--- config.mk ---
export PLATFORM = ihp-sg13g2
export DESIGN_NAME = water_level_monitor
export DESIGN_NICKNAME = d
export VERILOG_FILES = /design/src/rtl/water_level_monitor.sv
export SDC_FILE = /design/constraint.sdc
export NUM_CORES = 1
export LEC_CHECK = 0
export BUFFER_PORTS_ARGS = -buffer_cell sg13g2_buf_2
export CAP_MARGIN = 20
export CORE_MARGIN = 22
export CORE_UTILIZATION = 30
export CTS_BUF_LIST = sg13g2_buf_2
export CTS_CLUSTER_DIAMETER = 80
export DETAILED_ROUTE_END_ITERATION = 8
export MAX_ROUTING_LAYER = Metal4
export PLACE_DENSITY = 0.63
export SLEW_MARGIN = 20
export SYNTH_ARGS = -nofsm -noshare
export SYNTH_HDL_FRONTEND = slang
export SYNTH_SLANG_ARGS = --single-unit
--- constraint.sdc ---
create_clock -name clk_2 -period 1 [get_ports clk_2]
set_clock_uncertainty 0.2 [all_clocks]
set_input_delay 0.2 -clock clk_2 [delete_from_list [all_inputs] [get_ports clk_2]]
set_output_delay 0.2 -clock clk_2 [all_outputs]
set_load 0.005 [all_outputs]
--- src/rtl/water_level_monitor.sv ---
// Multi-channel water-level monitor: per-channel persistence filter, sticky fault
// alarm, and a seven-segment display that scans the channels automatically.
module water_level_monitor #(
  parameter int NCH         = 2,
  parameter int NSTABLE     = 4,
  parameter int SCAN_CYCLES = 8,
  localparam int IW         = (NCH > 1) ? $clog2(NCH) : 1
) (
  input  logic               clk_2,
  input  logic               reset,
  input  logic [2*NCH-1:0]   sensor,
  input  logic               ack,
  input  logic               hold,
  output logic [2*NCH-1:0]   level,
  output logic [NCH-1:0]     alarm,
  output logic               any_alarm,
  output logic [IW-1:0]      ch_idx,
  output logic [7:0]         SEG
);

  localparam int CW = $clog2(NSTABLE + 1);
  localparam int SW = (SCAN_CYCLES > 1) ? $clog2(SCAN_CYCLES) : 1;
  localparam logic [CW-1:0] CNT_FULL  = CW'(NSTABLE);
  localparam logic [SW-1:0] SCAN_LAST = SW'(SCAN_CYCLES - 1);
  localparam logic [IW-1:0] CH_LAST   = IW'(NCH - 1);

  logic [NCH-1:0][1:0]    cand_q, cand_d;
  logic [NCH-1:0][CW-1:0] cnt_q, cnt_d;
  logic [NCH-1:0][1:0]    level_q, level_d;
  logic [NCH-1:0]         alarm_q, alarm_d;
  logic [SW-1:0]          scan_q, scan_d;
  logic [IW-1:0]          ch_idx_q, ch_idx_d;

  function automatic logic [6:0] letter(input logic [1:0] code);
    case (code)
      2'b00:   letter = 7'h5F;
      2'b01:   letter = 7'h54;
      2'b10:   letter = 7'h7C;
      default: letter = 7'h5E;
    endcase
  endfunction

  // Filter and alarm next-state; alarm set/clear both look at the updated level
  always_comb begin
    cand_d  = cand_q;
    cnt_d   = cnt_q;
    level_d = level_q;
    alarm_d = alarm_q;
    for (int i = 0; i < NCH; i++) begin
      if (sensor[2*i +: 2] != cand_q[i]) begin
        cand_d[i] = sensor[2*i +: 2];
        cnt_d[i]  = CW'(1);
      end else if (cnt_q[i] != CNT_FULL) begin
        cnt_d[i] = cnt_q[i] + CW'(1);
      end
      if (cnt_d[i] == CNT_FULL)
        level_d[i] = cand_d[i];
      if (level_d[i] == 2'b11)
        alarm_d[i] = 1'b1;
      else if (ack)
        alarm_d[i] = 1'b0;
    end
  end

  always_comb begin
    scan_d   = scan_q;
    ch_idx_d = ch_idx_q;
    if (!hold) begin
      if (scan_q == SCAN_LAST) begin
        scan_d   = '0;
        ch_idx_d = (ch_idx_q == CH_LAST) ? '0 : ch_idx_q + IW'(1);
      end else begin
        scan_d = scan_q + SW'(1);
      end
    end
  end

  always_ff @(posedge clk_2 or posedge reset) begin
    if (reset) begin
      cand_q   <= {NCH{2'b01}};
      cnt_q    <= {NCH{CNT_FULL}};
      level_q  <= {NCH{2'b01}};
      alarm_q  <= '0;
      scan_q   <= '0;
      ch_idx_q <= '0;
    end else begin
      cand_q   <= cand_d;
      cnt_q    <= cnt_d;
      level_q  <= level_d;
      alarm_q  <= alarm_d;
      scan_q   <= scan_d;
      ch_idx_q <= ch_idx_d;
    end
  end

  assign level     = level_q;
  assign alarm     = alarm_q;
  assign any_alarm = |alarm_q;
  assign ch_idx    = ch_idx_q;
  assign SEG       = {alarm_q[ch_idx_q], letter(level_q[ch_idx_q])};

endmodule

--- ihp-sg13g2_excerpts/config.mk ---
# From ihp-sg13g2/config.mk (excerpt)
# A value set with ?= is a default, which the design's own settings replace.
export DONT_USE_CELLS += \
sg13g2_lgcp_1 \
sg13g2_sighold \
sg13g2_slgcp_1 \
sg13g2_dfrbp_2
export CORE_MARGIN ?= 17.5
export PLACE_DENSITY ?= 0.65
export MIN_ROUTING_LAYER    ?= Metal2
export MAX_ROUTING_LAYER    ?= Metal5
--- ihp-sg13g2_excerpts/tech.lef ---
# From ihp-sg13g2/lef/sg13g2_tech.lef (excerpt)
LAYER Metal1
  TYPE ROUTING ;
  DIRECTION HORIZONTAL ;
  PITCH 0.42 ;
  WIDTH 0.16 ;
END Metal1
LAYER Metal2
  TYPE ROUTING ;
  DIRECTION VERTICAL ;
  PITCH 0.48 ;
  WIDTH 0.20 ;
END Metal2
LAYER Metal3
  TYPE ROUTING ;
  DIRECTION HORIZONTAL ;
  PITCH 0.42 ;
  WIDTH 0.20 ;
END Metal3
LAYER Metal4
  TYPE ROUTING ;
  DIRECTION VERTICAL ;
  PITCH 0.48 ;
  WIDTH 0.20 ;
END Metal4
LAYER Metal5
  TYPE ROUTING ;
  DIRECTION HORIZONTAL ;
  PITCH 0.42 ;
  WIDTH 0.20 ;
END Metal5
# From ihp-sg13g2/lef/sg13g2_stdcell.lef (excerpt)
SITE CoreSite
  CLASS CORE ;
  SIZE 0.48 BY 3.78 ;
END CoreSite
--- ihp-sg13g2_excerpts/setRC.tcl ---
# From ihp-sg13g2/setRC.tcl (excerpt)
# Resistance in kohm and capacitance in pF, per um of wire. Final timing uses extracted values instead.
set_layer_rc -layer Metal2 -resistance 2.53519E-03 -capacitance 1.69121E-04
set_layer_rc -layer Metal3 -resistance 1.54329E-03 -capacitance 1.82832E-04
set_layer_rc -layer Metal4 -resistance 6.31424E-04 -capacitance 1.66454E-04
set_layer_rc -layer Metal5 -resistance 6.84051E-04 -capacitance 8.57431E-05
set_wire_rc -signal -resistance 2.07259E-03 -capacitance 1.73072E-04
set_wire_rc -clock -resistance 2.48603E-03 -capacitance 1.44812E-04
--- ihp-sg13g2_excerpts/cells.lib ---
/* Excerpt of the cell library that the flow read, with its values unchanged. It holds, for a
   selection of cell families, the type with the most total area after synthesis of run 1. Some
   cells of the worst setup path after layout of run 1 are included. Some of that path's arcs have
   their delay table, in full. Where several tables fit an arc's edges, the slowest sets its delay;
   tables that set no delay on this path are left out. Further tables are examples, with their first
   few index points only. Everything else is left out. */
/* ihp-sg13g2/lib/sg13g2_stdcell_typ_1p20V_25C.lib */
library (sg13g2_stdcell_typ_1p20V_25C) {
  delay_model : table_lookup;
  capacitive_load_unit (1,pf);
  leakage_power_unit : "1pW";
  time_unit : "1ns";
  voltage_unit : "1V";
  nom_temperature : 25;
  nom_voltage : 1.2;
  operating_conditions (sg13g2_stdcell_typ_1p20V_25C) {
    process : 1;
    temperature : 25;
    voltage : 1.2;
  }
  power_lut_template (POWER_7x7ds1) {
    variable_1 : input_transition_time;
    variable_2 : total_output_net_capacitance;
  }
  lu_table_template (TIMING_DELAY_7x7ds1) {
    variable_1 : input_net_transition;
    variable_2 : total_output_net_capacitance;
  }
  power_lut_template (passive_POWER_7x1ds1) {
    variable_1 : input_transition_time;
  }
  cell (sg13g2_buf_8) {
    area : 23.5872;
    pin (X) {
      direction : "output";
      function : "A";
      timing () {
        related_pin : "A";
        timing_sense : positive_unate;
        timing_type : combinational;
        cell_rise (TIMING_DELAY_7x7ds1) {
          index_1 ("0.0186, 0.0966, 0.174, 0.3294, 0.6408, 1.263, 2.5074");
          index_2 ("0.001, 0.1872, 0.312, 0.5184, 0.864, 1.44, 2.4");
          values ( \
            "0.0558704, 0.128711, 0.172578, 0.244419, 0.365035, 0.565099, 0.898737", \
            "0.0936785, 0.167695, 0.211413, 0.283443, 0.403843, 0.604508, 0.938082", \
            "0.118276, 0.194256, 0.23788, 0.309986, 0.430223, 0.630608, 0.964049", \
            "0.153844, 0.234287, 0.277558, 0.348997, 0.468887, 0.668695, 1.00243", \
            "0.202884, 0.292883, 0.335451, 0.406911, 0.526009, 0.725633, 1.05896", \
            "0.269509, 0.377137, 0.419155, 0.489546, 0.608051, 0.806617, 1.13888", \
            "0.359444, 0.487487, 0.536873, 0.606497, 0.725066, 0.923544, 1.25452" \
          );
        }
      }
    }
    pin (A) {
      direction : "input";
      capacitance : 0.00856578;
    }
  }
  cell (sg13g2_dfrbpq_1) {
    area : 48.9888;
    cell_leakage_power : 510.516;
    pin (Q) {
      direction : "output";
      function : "IQ";
    }
    pin (CLK) {
      direction : "input";
      capacitance : 0.00276968;
      internal_power () {
        rise_power (passive_POWER_7x1ds1) {
          index_1 ("0.0186, 0.0966");
          values ( \
            "0.0110468, 0.0106605" \
          );
        }
      }
    }
    pin (D) {
      direction : "input";
      capacitance : 0.00141962;
    }
    pin (RESET_B) {
      direction : "input";
      capacitance : 0.00508666;
    }
    ff (IQ,IQN) {
      clear : "RESET_B'";
      clocked_on : "CLK";
      next_state : "D";
    }
  }
  cell (sg13g2_nand2_2) {
    area : 10.8864;
    pin (Y) {
      direction : "output";
      function : "!(A*B)";
      timing () {
        related_pin : "B";
        timing_sense : negative_unate;
        timing_type : combinational;
        cell_fall (TIMING_DELAY_7x7ds1) {
          index_1 ("0.0186, 0.0966, 0.174, 0.3294, 0.6408, 1.263, 2.5074");
          index_2 ("0.001, 0.0468, 0.078, 0.1296, 0.216, 0.36, 0.6");
          values ( \
            "0.0335398, 0.133185, 0.199677, 0.309473, 0.493418, 0.799786, 1.31017", \
            "0.0573555, 0.170153, 0.237361, 0.347459, 0.53152, 0.838136, 1.34871", \
            "0.0707263, 0.201703, 0.271956, 0.383336, 0.567648, 0.874229, 1.38559", \
            "0.0874377, 0.253501, 0.332187, 0.450887, 0.638709, 0.946017, 1.45676", \
            "0.109149, 0.33448, 0.431088, 0.567201, 0.771483, 1.08904, 1.60204", \
            "0.141235, 0.454795, 0.580609, 0.752435, 0.993675, 1.34648, 1.8855", \
            "0.190172, 0.620193, 0.797667, 1.02807, 1.33693, 1.76615, 2.37824" \
          );
        }
      }
    }
    pin (A) {
      direction : "input";
      capacitance : 0.00559162;
    }
    pin (B) {
      direction : "input";
      capacitance : 0.00571313;
    }
  }
  cell (sg13g2_o21ai_1) {
    area : 9.072;
    cell_leakage_power : 126.64;
    pin (Y) {
      direction : "output";
      function : "!((A1+A2)*B1)";
      timing () {
        related_pin : "B1";
        timing_sense : negative_unate;
        timing_type : combinational;
        when : "(!A1 * A2)";
        cell_rise (TIMING_DELAY_7x7ds1) {
          index_1 ("0.0186, 0.0966, 0.174, 0.3294, 0.6408, 1.263, 2.5074");
          index_2 ("0.001, 0.0234, 0.039, 0.0648, 0.108, 0.18, 0.3");
          values ( \
            "0.0262113, 0.103863, 0.156151, 0.242507, 0.386914, 0.627693, 1.0289", \
            "0.049992, 0.147256, 0.200681, 0.287231, 0.43188, 0.672791, 1.0747", \
            "0.0625123, 0.18345, 0.241251, 0.329751, 0.474512, 0.715363, 1.11694", \
            "0.0802571, 0.241576, 0.311932, 0.411152, 0.56194, 0.803997, 1.20556", \
            "0.103777, 0.328262, 0.421662, 0.547293, 0.722422, 0.979961, 1.38616", \
            "0.13537, 0.446501, 0.576663, 0.744918, 0.972709, 1.28196, 1.72688", \
            "0.176977, 0.604649, 0.788552, 1.02673, 1.33513, 1.7471, 2.29607" \
          );
        }
      }
    }
    pin (A1) {
      direction : "input";
      capacitance : 0.00337155;
    }
    pin (A2) {
      direction : "input";
      capacitance : 0.0033406;
    }
    pin (B1) {
      direction : "input";
      capacitance : 0.00320963;
    }
  }
  cell (sg13g2_xnor2_1) {
    area : 14.5152;
    cell_leakage_power : 194.767;
    pin (Y) {
      direction : "output";
      function : "!(A^B)";
      internal_power () {
        related_pin : "B";
        rise_power (POWER_7x7ds1) {
          index_1 ("0.0186, 0.0966, 0.174");
          index_2 ("0.001, 0.0234, 0.039");
          values ( \
            "0.00795466, 0.0079216, 0.00774113", \
            "0.00761747, 0.00777512, 0.00773681", \
            "0.00762305, 0.00778906, 0.00773407" \
          );
        }
      }
    }
    pin (A) {
      direction : "input";
      capacitance : 0.00562179;
    }
    pin (B) {
      direction : "input";
      capacitance : 0.00508831;
    }
  }
}
-- Cells and area after synthesis of run 1, for the excerpt's cell types
- cells by type (library cell ; number ; area (um^2)):
    dfrbpq_1 ; 20 ; 979.8
    xnor2_1 ; 9 ; 130.6
    o21ai_1 ; 12 ; 108.9
    types not in the excerpt (19) ; 77 ; 705.6
    all cells ; 118 ; 1924.9

-- Cell delays on the worst setup path of the routed design of run 1
Loads are pin plus wire capacitance. Wire resistance can move a delay away from a plain table lookup.
- path type: register to output
- launch clock arrival: 0.1949 ns
- arcs (library cell ; arc ; edges ; input wire delay (ns) ; input slew (ns) ; output load (pF) ; cell delay (ns)):
    dfrbpq_2 ; CLK->Q ; rise->rise ; 0.0000 ; 0.0634 ; 0.0451 ; 0.2579
    buf_8 ; A->X ; rise->rise ; 0.0004 ; 0.1010 ; 0.0265 ; 0.1051
    nand2_2 ; B->Y ; rise->fall ; 0.0005 ; 0.0297 ; 0.0037 ; 0.0430
    o21ai_1 ; B1->Y ; fall->rise ; 0.0000 ; 0.0386 ; 0.0060 ; 0.0506
    buf_2 ; A->X ; rise->rise ; 0.0001 ; 0.0940 ; 0.0127 ; 0.1104
- arrival time: 0.7631 ns
- data required time: 0.6000 ns
- slack: -0.1631 ns

==> results of run 1 <==
-- per-stage QoR --
| stage | power [mW] | std cells | util | TNS [ps] | hold WS (ps) |
|---|---|---|---|---|---|
| finish | 2.923 | 191 | 0.4271 | -907.5 | 6.590 |
| floorplan | 1.885 | 120 | - | 0 | 32.23 |
| detailed placement | 2.295 | 164 | 0.3646 | -542.6 | 74.31 |
| global route | 3.087 | 191 | 0.4271 | -1787 | -8.180 |
| global placement | 2.257 | 164 | 0.3646 | -400.5 | 71.38 |
| CTS | 2.766 | 183 | 0.4030 | -875.2 | 0.07436 |
-- repair_timing --
action,in CTS,in global routing
resized for setup,18,22
pin swaps,4,14
endpoints found under the hold margin,3,1
endpoints found under the setup margin,15,17
gates cloned,0,0
setup buffers,11,8
-- synth_stat cells, drive strengths merged --
cell type	n	share of area
xnor2	9	0.068
mux2	2	0.019
a21o	1	0.0066
dfrbpq	20	0.51
nand3b	2	0.013
buf	4	0.015
a22oi	5	0.028
and3	2	0.013
and2	1	0.0047
nor2b	7	0.033
a21oi	7	0.033
or2	1	0.0047
nor3	5	0.024
nand3	5	0.024
nand2b	4	0.019
tiehi	1	0.0038
xor2	4	0.030
nor2	10	0.041
nand2	10	0.038
inv	6	0.017
o21ai	12	0.057
-- flip-flops by register name, indices dropped and copies added, names as in the netlist --
register,count
scan_q,3
ch_idx,1
alarm,2
cand_q,4
cnt_q,6
level,4
-- cells by family after synthesis --
| group | Yosys count | share of synthesized area |
|---|---|---|
| AND/OR/NAND/NOR | 47 | 0.2140 |
| AO/OA/AOI/OAI | 25 | 0.1243 |
| flip-flops | 20 | 0.5090 |
| XOR/XNOR | 13 | 0.09803 |
| buffers and inverters | 10 | 0.03205 |
| multiplexers | 2 | 0.01885 |
| other | 1 | 0.003770 |
-- metal layers --
layer / vias to the layer above / wire [um] / track usage
Metal5: - / 0 / -
Metal4: 0 / 94 / 0
Metal3: 20 / 1548 / 0.05016
Metal2: 467 / 2443 / 0.09930
Metal1: 555 / - / -
-- power groups by stage --
stage / sequential [mW] / combinational [mW] / clock (mW)
6_report: 1.53 / 1.13 / 0.267
4_1_cts: 1.51 / 0.980 / 0.279
3_3_place_gp: 1.51 / 0.750 / 0
2_1_floorplan: 1.48 / 0.406 / 0
5_1_grt: 1.55 / 1.23 / 0.308
3_5_place_dp: 1.52 / 0.779 / 0
-- how the worst min path moves through the flow --
| stage | start | endpoint | slack, ps | cells after the start |
|---|---|---|---|---|
| after floorplan | sensor[1] | cand_q[1] | 30 | 0 |
| after global placement | scan_q[2] | scan_q[2] | 70 | 1 |
| after detailed placement | scan_q[0] | scan_q[0] | 70 | 1 |
| after CTS | hold | scan_q[1] | 0.07 | 3 |
| after global routing | hold | scan_q[1] | -8 | 3 |
| final | hold | scan_q[1] | 7 | 3 |
-- layout make-up --
class	count	area share
Sequential cell	20	0.3714
Multi-Input combinational cell	87	0.3398
Timing Repair Buffer	70	0.2498
Clock buffer	5	0.01679
Inverter	6	0.01410
Tie cell	3	0.008059
-- tightest hold or removal path, cell delays in order --
cell     delay (ps)
buf_2            50
nor2b_1          60
xor2_1           60
==> reports/summary.log, run 1 <==
[clocking] TritonCTS clock tree built
[clocking] insertion delay to the later sink of the worst-skew pair 190 ps
[setup_path] CP Buf/Inv Count 2
[status] violated checks setup timing
[die] Die Height 124.1 um
[timing] Final Cycle Share 1.163
[die] placeable core region 0.006325 mm2
[setup_path] startpoint types register
[setup_path] cell chain of the critical path buf_8 > nand2_2 > o21ai_1 > buf_2
[routing] DRC violation count after routing 0
[timing] final setup violation count 12
[synth] Syn Area/Cell 16.31 um2
[timing] hold violation count in the final report 0
[placement] placed wire-length estimate 3022 um
[layout] commonest cells after routing, fill and taps aside buf_2 (33), buf_1 (33), dfrbpq_2 (13), o21ai_1 (12)
[timing] transition time of the tightest slew-check pin 187.9 ps
[setup_path] critical path endpoint SEG[1]
[routing] total vias in the final route 1042
[layout] filler cell count 405
[synth] number of library cell types mapped by synthesis 22
[timing] max-slew violation total from the final report 0
[setup_path] cell count of the worst reg-to-reg path 5
[setup_path] cell type group with the largest total delay on the critical path flip-flops
[timing] highest clock rate 859.8 MHz
[layout] # nets final 201
[layout] antenna cells 0
[synth] total number of yosys warnings 1
[layout] Layout Area Growth over Synthesis 40.34%
[setup_path] signal arrival time at the worst endpoint 760 ps
[global_routing] global-route wire length before repair 6069 um
[power] Max IR drop VDD 4565 uV
[layout] fraction of final layout cells with drive strength greater than 1 0.3403
[setup_path] classification of the worst setup path register to output pin
[setup_path] CP endpoint kind output pin
[power] sequential group share of total power 0.522
[power] net switching component of the power 0.7703 mW
[setup_path] Critical path origin ch_idx
[setup_path] delay of the slowest cell on the worst path 260 ps
[global_routing] overall routing resource usage 0.04985
[clocking] buffer type at the clock tree root buf_2
[clocking] number of sinks on the clock net 20
[routing] total length of routed wires 4086 um
[setup_path] number of logic stages on the critical path including buffering 4
[timing] remaining max-slew budget at the tightest pin 0.9251
[setup_path] worst-case register-to-register setup slack -20 ps
[worst_hold_path] worst min-delay path category input pin to register
[timing] number of max-fanout violations in the final report 0
[clocking] clock-pin slew on the worst setup and hold paths 60 ps
[status] status finished, violations left
[power] net switching share of the total power 0.2635
[layout] register area 0.001003 mm2
[timing] clock period minus final worst setup slack 1163 ps
[timing] setup repair after global routing missed its margin true
[global_routing] vias in the first global route 995
[placement] placer's final routability congestion estimate 0.6587
[power] logic gate share of total power 0.386
[routing] drt first-iter violations 62
[global_routing] GRT overflow 0
[setup_path] crit path max-delay cell type dfrbpq_2
[die] Site Rows 21
[global_routing] largest net degree at the start of global routing 8
[power] ratio of total power to cell area 1082 mW/mm2
[placement] worst-case setup slack after placement -98.74 ps
[routing] mean routed wirelength per cell 21.39 um
[die] number of I/O pins 24
[power] Int Pwr 2.153 mW
[die] well-tap cell count 0
[synth] post-synthesis sequential element count 20
[die] Initial Utilization 0.3044
[die] full die area 0.01540 mm2
[synth] Gate Count Post-Synth 118
[placement] number of buffer cells added on primary ports 20
[setup_path] start of the worst register-to-register path cand_q[1]
[routing] Detailed Routing Iterations Pass 1 4
[power] clock share of power 0.091
[clocking] maximum buffer depth of the clock tree 2
[die] overall die width 124.1 um
[clocking] number of hold buffers added after CTS 3
[synth] sequential element share of the synthesized area 0.5090
[routing] Vias/cell 5.455
[setup_path] data required time of the critical path 600 ps
[placement] placed instance area 0.002306 mm2
[flow_run] Max-Cap Viols 0
[global_routing] number of antenna violations at the first check in global routing 0
[clocking] H-tree depth reported by CTS 2
[synth] Syn Std Cell Area 0.001925 mm2
[clocking] Inserted Clock Buffers 5
[setup_path] terminus of the critical flop-to-flop path alarm[0]
[timing] Final Worst Setup Slack -163.1 ps
[setup_path] critical path peak fanout 7
[power] P_leak 239.2 nW
[layout] Multi-input gate area 918.1 um2
[routing] antenna violation net count after detailed routing 0
[layout] final instance area 0.002702 mm2
Note: power is estimated with default switching activity, not from simulation.
==> run 2: changes to the inputs <==
--- a/config.mk
+++ b/config.mk
@@ -15,3 +15,3 @@
 export MAX_ROUTING_LAYER = Metal4
-export PLACE_DENSITY = 0.63
+export PLACE_DENSITY = 0.61
 export SLEW_MARGIN = 20
==> constraint.sdc (replaced) <==
create_clock -name clk_2 -period 1.5 [get_ports clk_2]
set_clock_uncertainty 0.2 [all_clocks]
set_input_delay 0.225 -clock clk_2 [delete_from_list [all_inputs] [get_ports clk_2]]
set_output_delay 0.225 -clock clk_2 [all_outputs]
set_load 0.005 [all_outputs]
==> reports/summary.log, run 2 (synthesized netlist as in run 1, its figures left out) <==
[status] status finished clean [was finished, violations left]
[power] P_leak 263.4 nW [was 239.2 nW]
[global_routing] vias in the first global route 904 [was 995]
[layout] fraction of final layout cells with drive strength greater than 1 0.1879 [was 0.3403]
[placement] number of buffer cells added on primary ports 20 [unchanged]
[clocking] TritonCTS clock tree built [unchanged]
[power] logic gate share of total power 0.283 [was 0.386]
[power] net switching share of the total power 0.2604 [was 0.2635]
[worst_hold_path] Worst Hold Depth 1 [was 3]
[setup_path] data required time of the critical path 1070 ps [was 600 ps]
[die] number of I/O pins 24 [unchanged]
[layout] leading cell type in the layout, fill and taps excluded buf_2
[global_routing] largest net degree at the start of global routing 9 [was 8]
[routing] drt first-iter violations 70 [was 62]
[timing] highest clock rate 744.3 MHz
[timing] number of max-fanout violations in the final report 0 [unchanged]
[routing] total vias in the final route 876 [was 1042]
[clocking] insertion delay to the later sink of the worst-skew pair 190 ps [about the same]
[die] well-tap cell count 0 [unchanged]
[routing] Vias/cell 5.879 [was 5.455]
[timing] max-slew violation total from the final report 0 [unchanged]
[power] ratio of total power to cell area 737.5 mW/mm2 [was 1082 mW/mm2]
[timing] transition time of the tightest slew-check pin 189.3 ps [was 187.9 ps]
[clocking] buffer type at the clock tree root buf_2 [unchanged]
[routing] sum of routed wire segments on Metal2 1846 um [was 2443 um]
[clocking] maximum buffer depth of the clock tree 2 [unchanged]
[clocking] clock-pin slew on the worst setup and hold paths 60 ps [about the same]
[setup_path] cell chain of the critical path buf_1 > nand3_1 > o21ai_1 > buf_2 [was buf_8 > nand2_2 > o21ai_1 > buf_2]
[routing] total length of routed wires 3394 um [was 4086 um]
[setup_path] startpoint types register [unchanged]
[routing] mean routed wirelength per cell 22.78 um [was 21.39 um]
[clocking] H-tree depth reported by CTS 2 [unchanged]
[setup_path] signal arrival time at the worst endpoint 920 ps [was 760 ps]
[layout] final instance area 0.002243 mm2 [was 0.002702 mm2]
[clocking] number of sinks on the clock net 20 [unchanged]
[global_routing] GRT overflow 0 [unchanged]
[clocking] number of resized instances in the post-cts repair step 0 [was 18]
[power] Max IR drop VDD 6456 uV [was 4565 uV]
[setup_path] CP Buf/Inv Count 2 [unchanged]
[setup_path] CP endpoint kind output pin [unchanged]
[routing] total length of routed Metal4 wires 76 um [was 94 um]
[global_routing] global-route wire length before repair 5479 um [was 6069 um]
[setup_path] cell count of the worst reg-to-reg path 5 [unchanged]
[setup_path] start of the worst register-to-register path alarm[1] [was cand_q[1]]
[power] clock share of power 0.108 [was 0.091]
[setup_path] critical path peak fanout 8 [was 7]
[die] placeable core region 0.006325 mm2 [unchanged]
[global_routing] overall routing resource usage 0.04527 [was 0.04985]
[power] net switching component of the power 0.4306 mW [was 0.7703 mW]
[timing] remaining max-slew budget at the tightest pin 0.9245 [was 0.9251]
[layout] antenna cells 0 [unchanged]
[worst_hold_path] Hold Path Origin scan_q[0] [was hold]
[setup_path] classification of the worst setup path register to output pin [unchanged]
[timing] Fin Setup TNS 0 ps [was -907.5 ps]
[die] Site Rows 21 [unchanged]
[timing] setup repair after global routing missed its margin false [was true]
[timing] hold violation count in the final report 0 [unchanged]
[flow_run] Max-Cap Viols 0 [unchanged]
[layout] commonest cells after routing, fill and taps aside buf_2 (26), dfrbpq_1 (20), o21ai_1 (12), nand2_1 (10), xnor2_1 (9) [was buf_2 (33), buf_1 (33), dfrbpq_2 (13), o21ai_1 (12)]
[worst_hold_path] worst min-delay path category register to register [was input pin to register]
[routing] Detailed Routing Iterations Pass 1 4 [unchanged]
[power] Int Pwr 1.223 mW [was 2.153 mW]
[placement] worst-case setup slack after placement 347.3 ps [was -98.74 ps]
[layout] Layout Area Growth over Synthesis 16.49% [was 40.34%]
[die] Initial Utilization 0.3044 [unchanged]
[setup_path] delay of the slowest cell on the worst path 260 ps [about the same]
[setup_path] number of logic stages on the critical path including buffering 4 [unchanged]
[routing] DRC violation count after routing 0 [unchanged]
[layout] # nets final 159 [was 201]
[placement] placed instance area 0.002116 mm2 [was 0.002306 mm2]
[setup_path] cell type group with the largest total delay on the critical path buffers and inverters [was flip-flops]
[global_routing] number of antenna violations at the first check in global routing 0 [unchanged]
[setup_path] Critical path origin ch_idx [unchanged]
[die] Die Height 124.1 um [unchanged]
[placement] placer's final routability congestion estimate 0.6309 [was 0.6587]
[setup_path] crit path max-delay cell type dfrbpq_1 [was dfrbpq_2]
[timing] Final Worst Setup Slack 156.5 ps [was -163.1 ps]
[timing] clock period minus final worst setup slack 1343 ps
[layout] register name with the most flops cnt_q [unchanged]
[power] sequential group share of total power 0.608 [was 0.522]
[die] overall die width 124.1 um [unchanged]
[clocking] Inserted Clock Buffers 5 [unchanged]
[die] full die area 0.01540 mm2 [unchanged]
[timing] final setup violation count 0 [was 12]
[routing] detailed-routed wire length on Metal3 1472 um [was 1548 um]
[timing] Final Cycle Share 0.8956
[placement] placed wire-length estimate 2696 um [was 3022 um]
[routing] antenna violation net count after detailed routing 0 [unchanged]
[layout] number of flip-flops under the largest register name 6 [unchanged]
-- run 2: layer usage --
layer | vias up | GRT usage | part of all wire
Metal2 | 393 | 0.08280 | 0.54
Metal3 | 12 | 0.05108 | 0.43
Metal5 | - | - | 0
Metal4 | 0 | 0 | 0.022
Metal1 | 471 | - | -
-- run 2: worst paths after layout --
check,end,slack [ps]
setup / recovery,SEG[5],160
hold / removal,scan_q[0],90
setup reg to reg,alarm[1],380
hold reg to reg,scan_q[0],90
max in group asynchronous,cnt_q[1],670
min in group asynchronous,scan_q[0],170
-- run 2: stage by stage --
stage	power, mW	cells	utilization	hold WS [ps]
floorplan	1.256	120	-	57.20
global placement	1.472	139	0.3345	70.51
detailed placement	1.493	139	0.3345	77.90
CTS	1.675	149	0.3546	97.15
global route	1.761	149	0.3546	114.5
finish	1.654	149	0.3546	88.15
-- run 2: what timing repair did --
action / 4_1_cts / 5_1_grt
hold buffers: 5 / 0
endpoints found under the hold margin: 5 / 0
setup buffers: 0 / 0
-- run 2: area by class of cell --
class	count	area, um2
Fill cell	426	4082
Inverter	6	32.66
Tie cell	3	21.77
Multi-Input combinational cell	87	876.4
Clock buffer	5	45.36
Timing Repair Buffer	28	286.7
Sequential cell	20	979.8
-- run 2: power by group through the flow --
stage / sequential [mW] / combinational, mW / clock [mW]
5_1_grt: 1.03 / 0.530 / 0.205
4_1_cts: 1.01 / 0.485 / 0.182
2_1_floorplan: 0.986 / 0.271 / 0
3_5_place_dp: 1.02 / 0.474 / 0
3_3_place_gp: 1.01 / 0.460 / 0
6_report: 1.01 / 0.468 / 0.179
-- run 2: worst reg2reg max path, delay by kind of cell (launching register included) --
| family | cells | stage delay, ps |
|---|---|---|
| AOI/OAI and AO/OA | 3 | 350 |
| and+or+nand+nor | 2 | 250 |
| DFF | 1 | 220 |
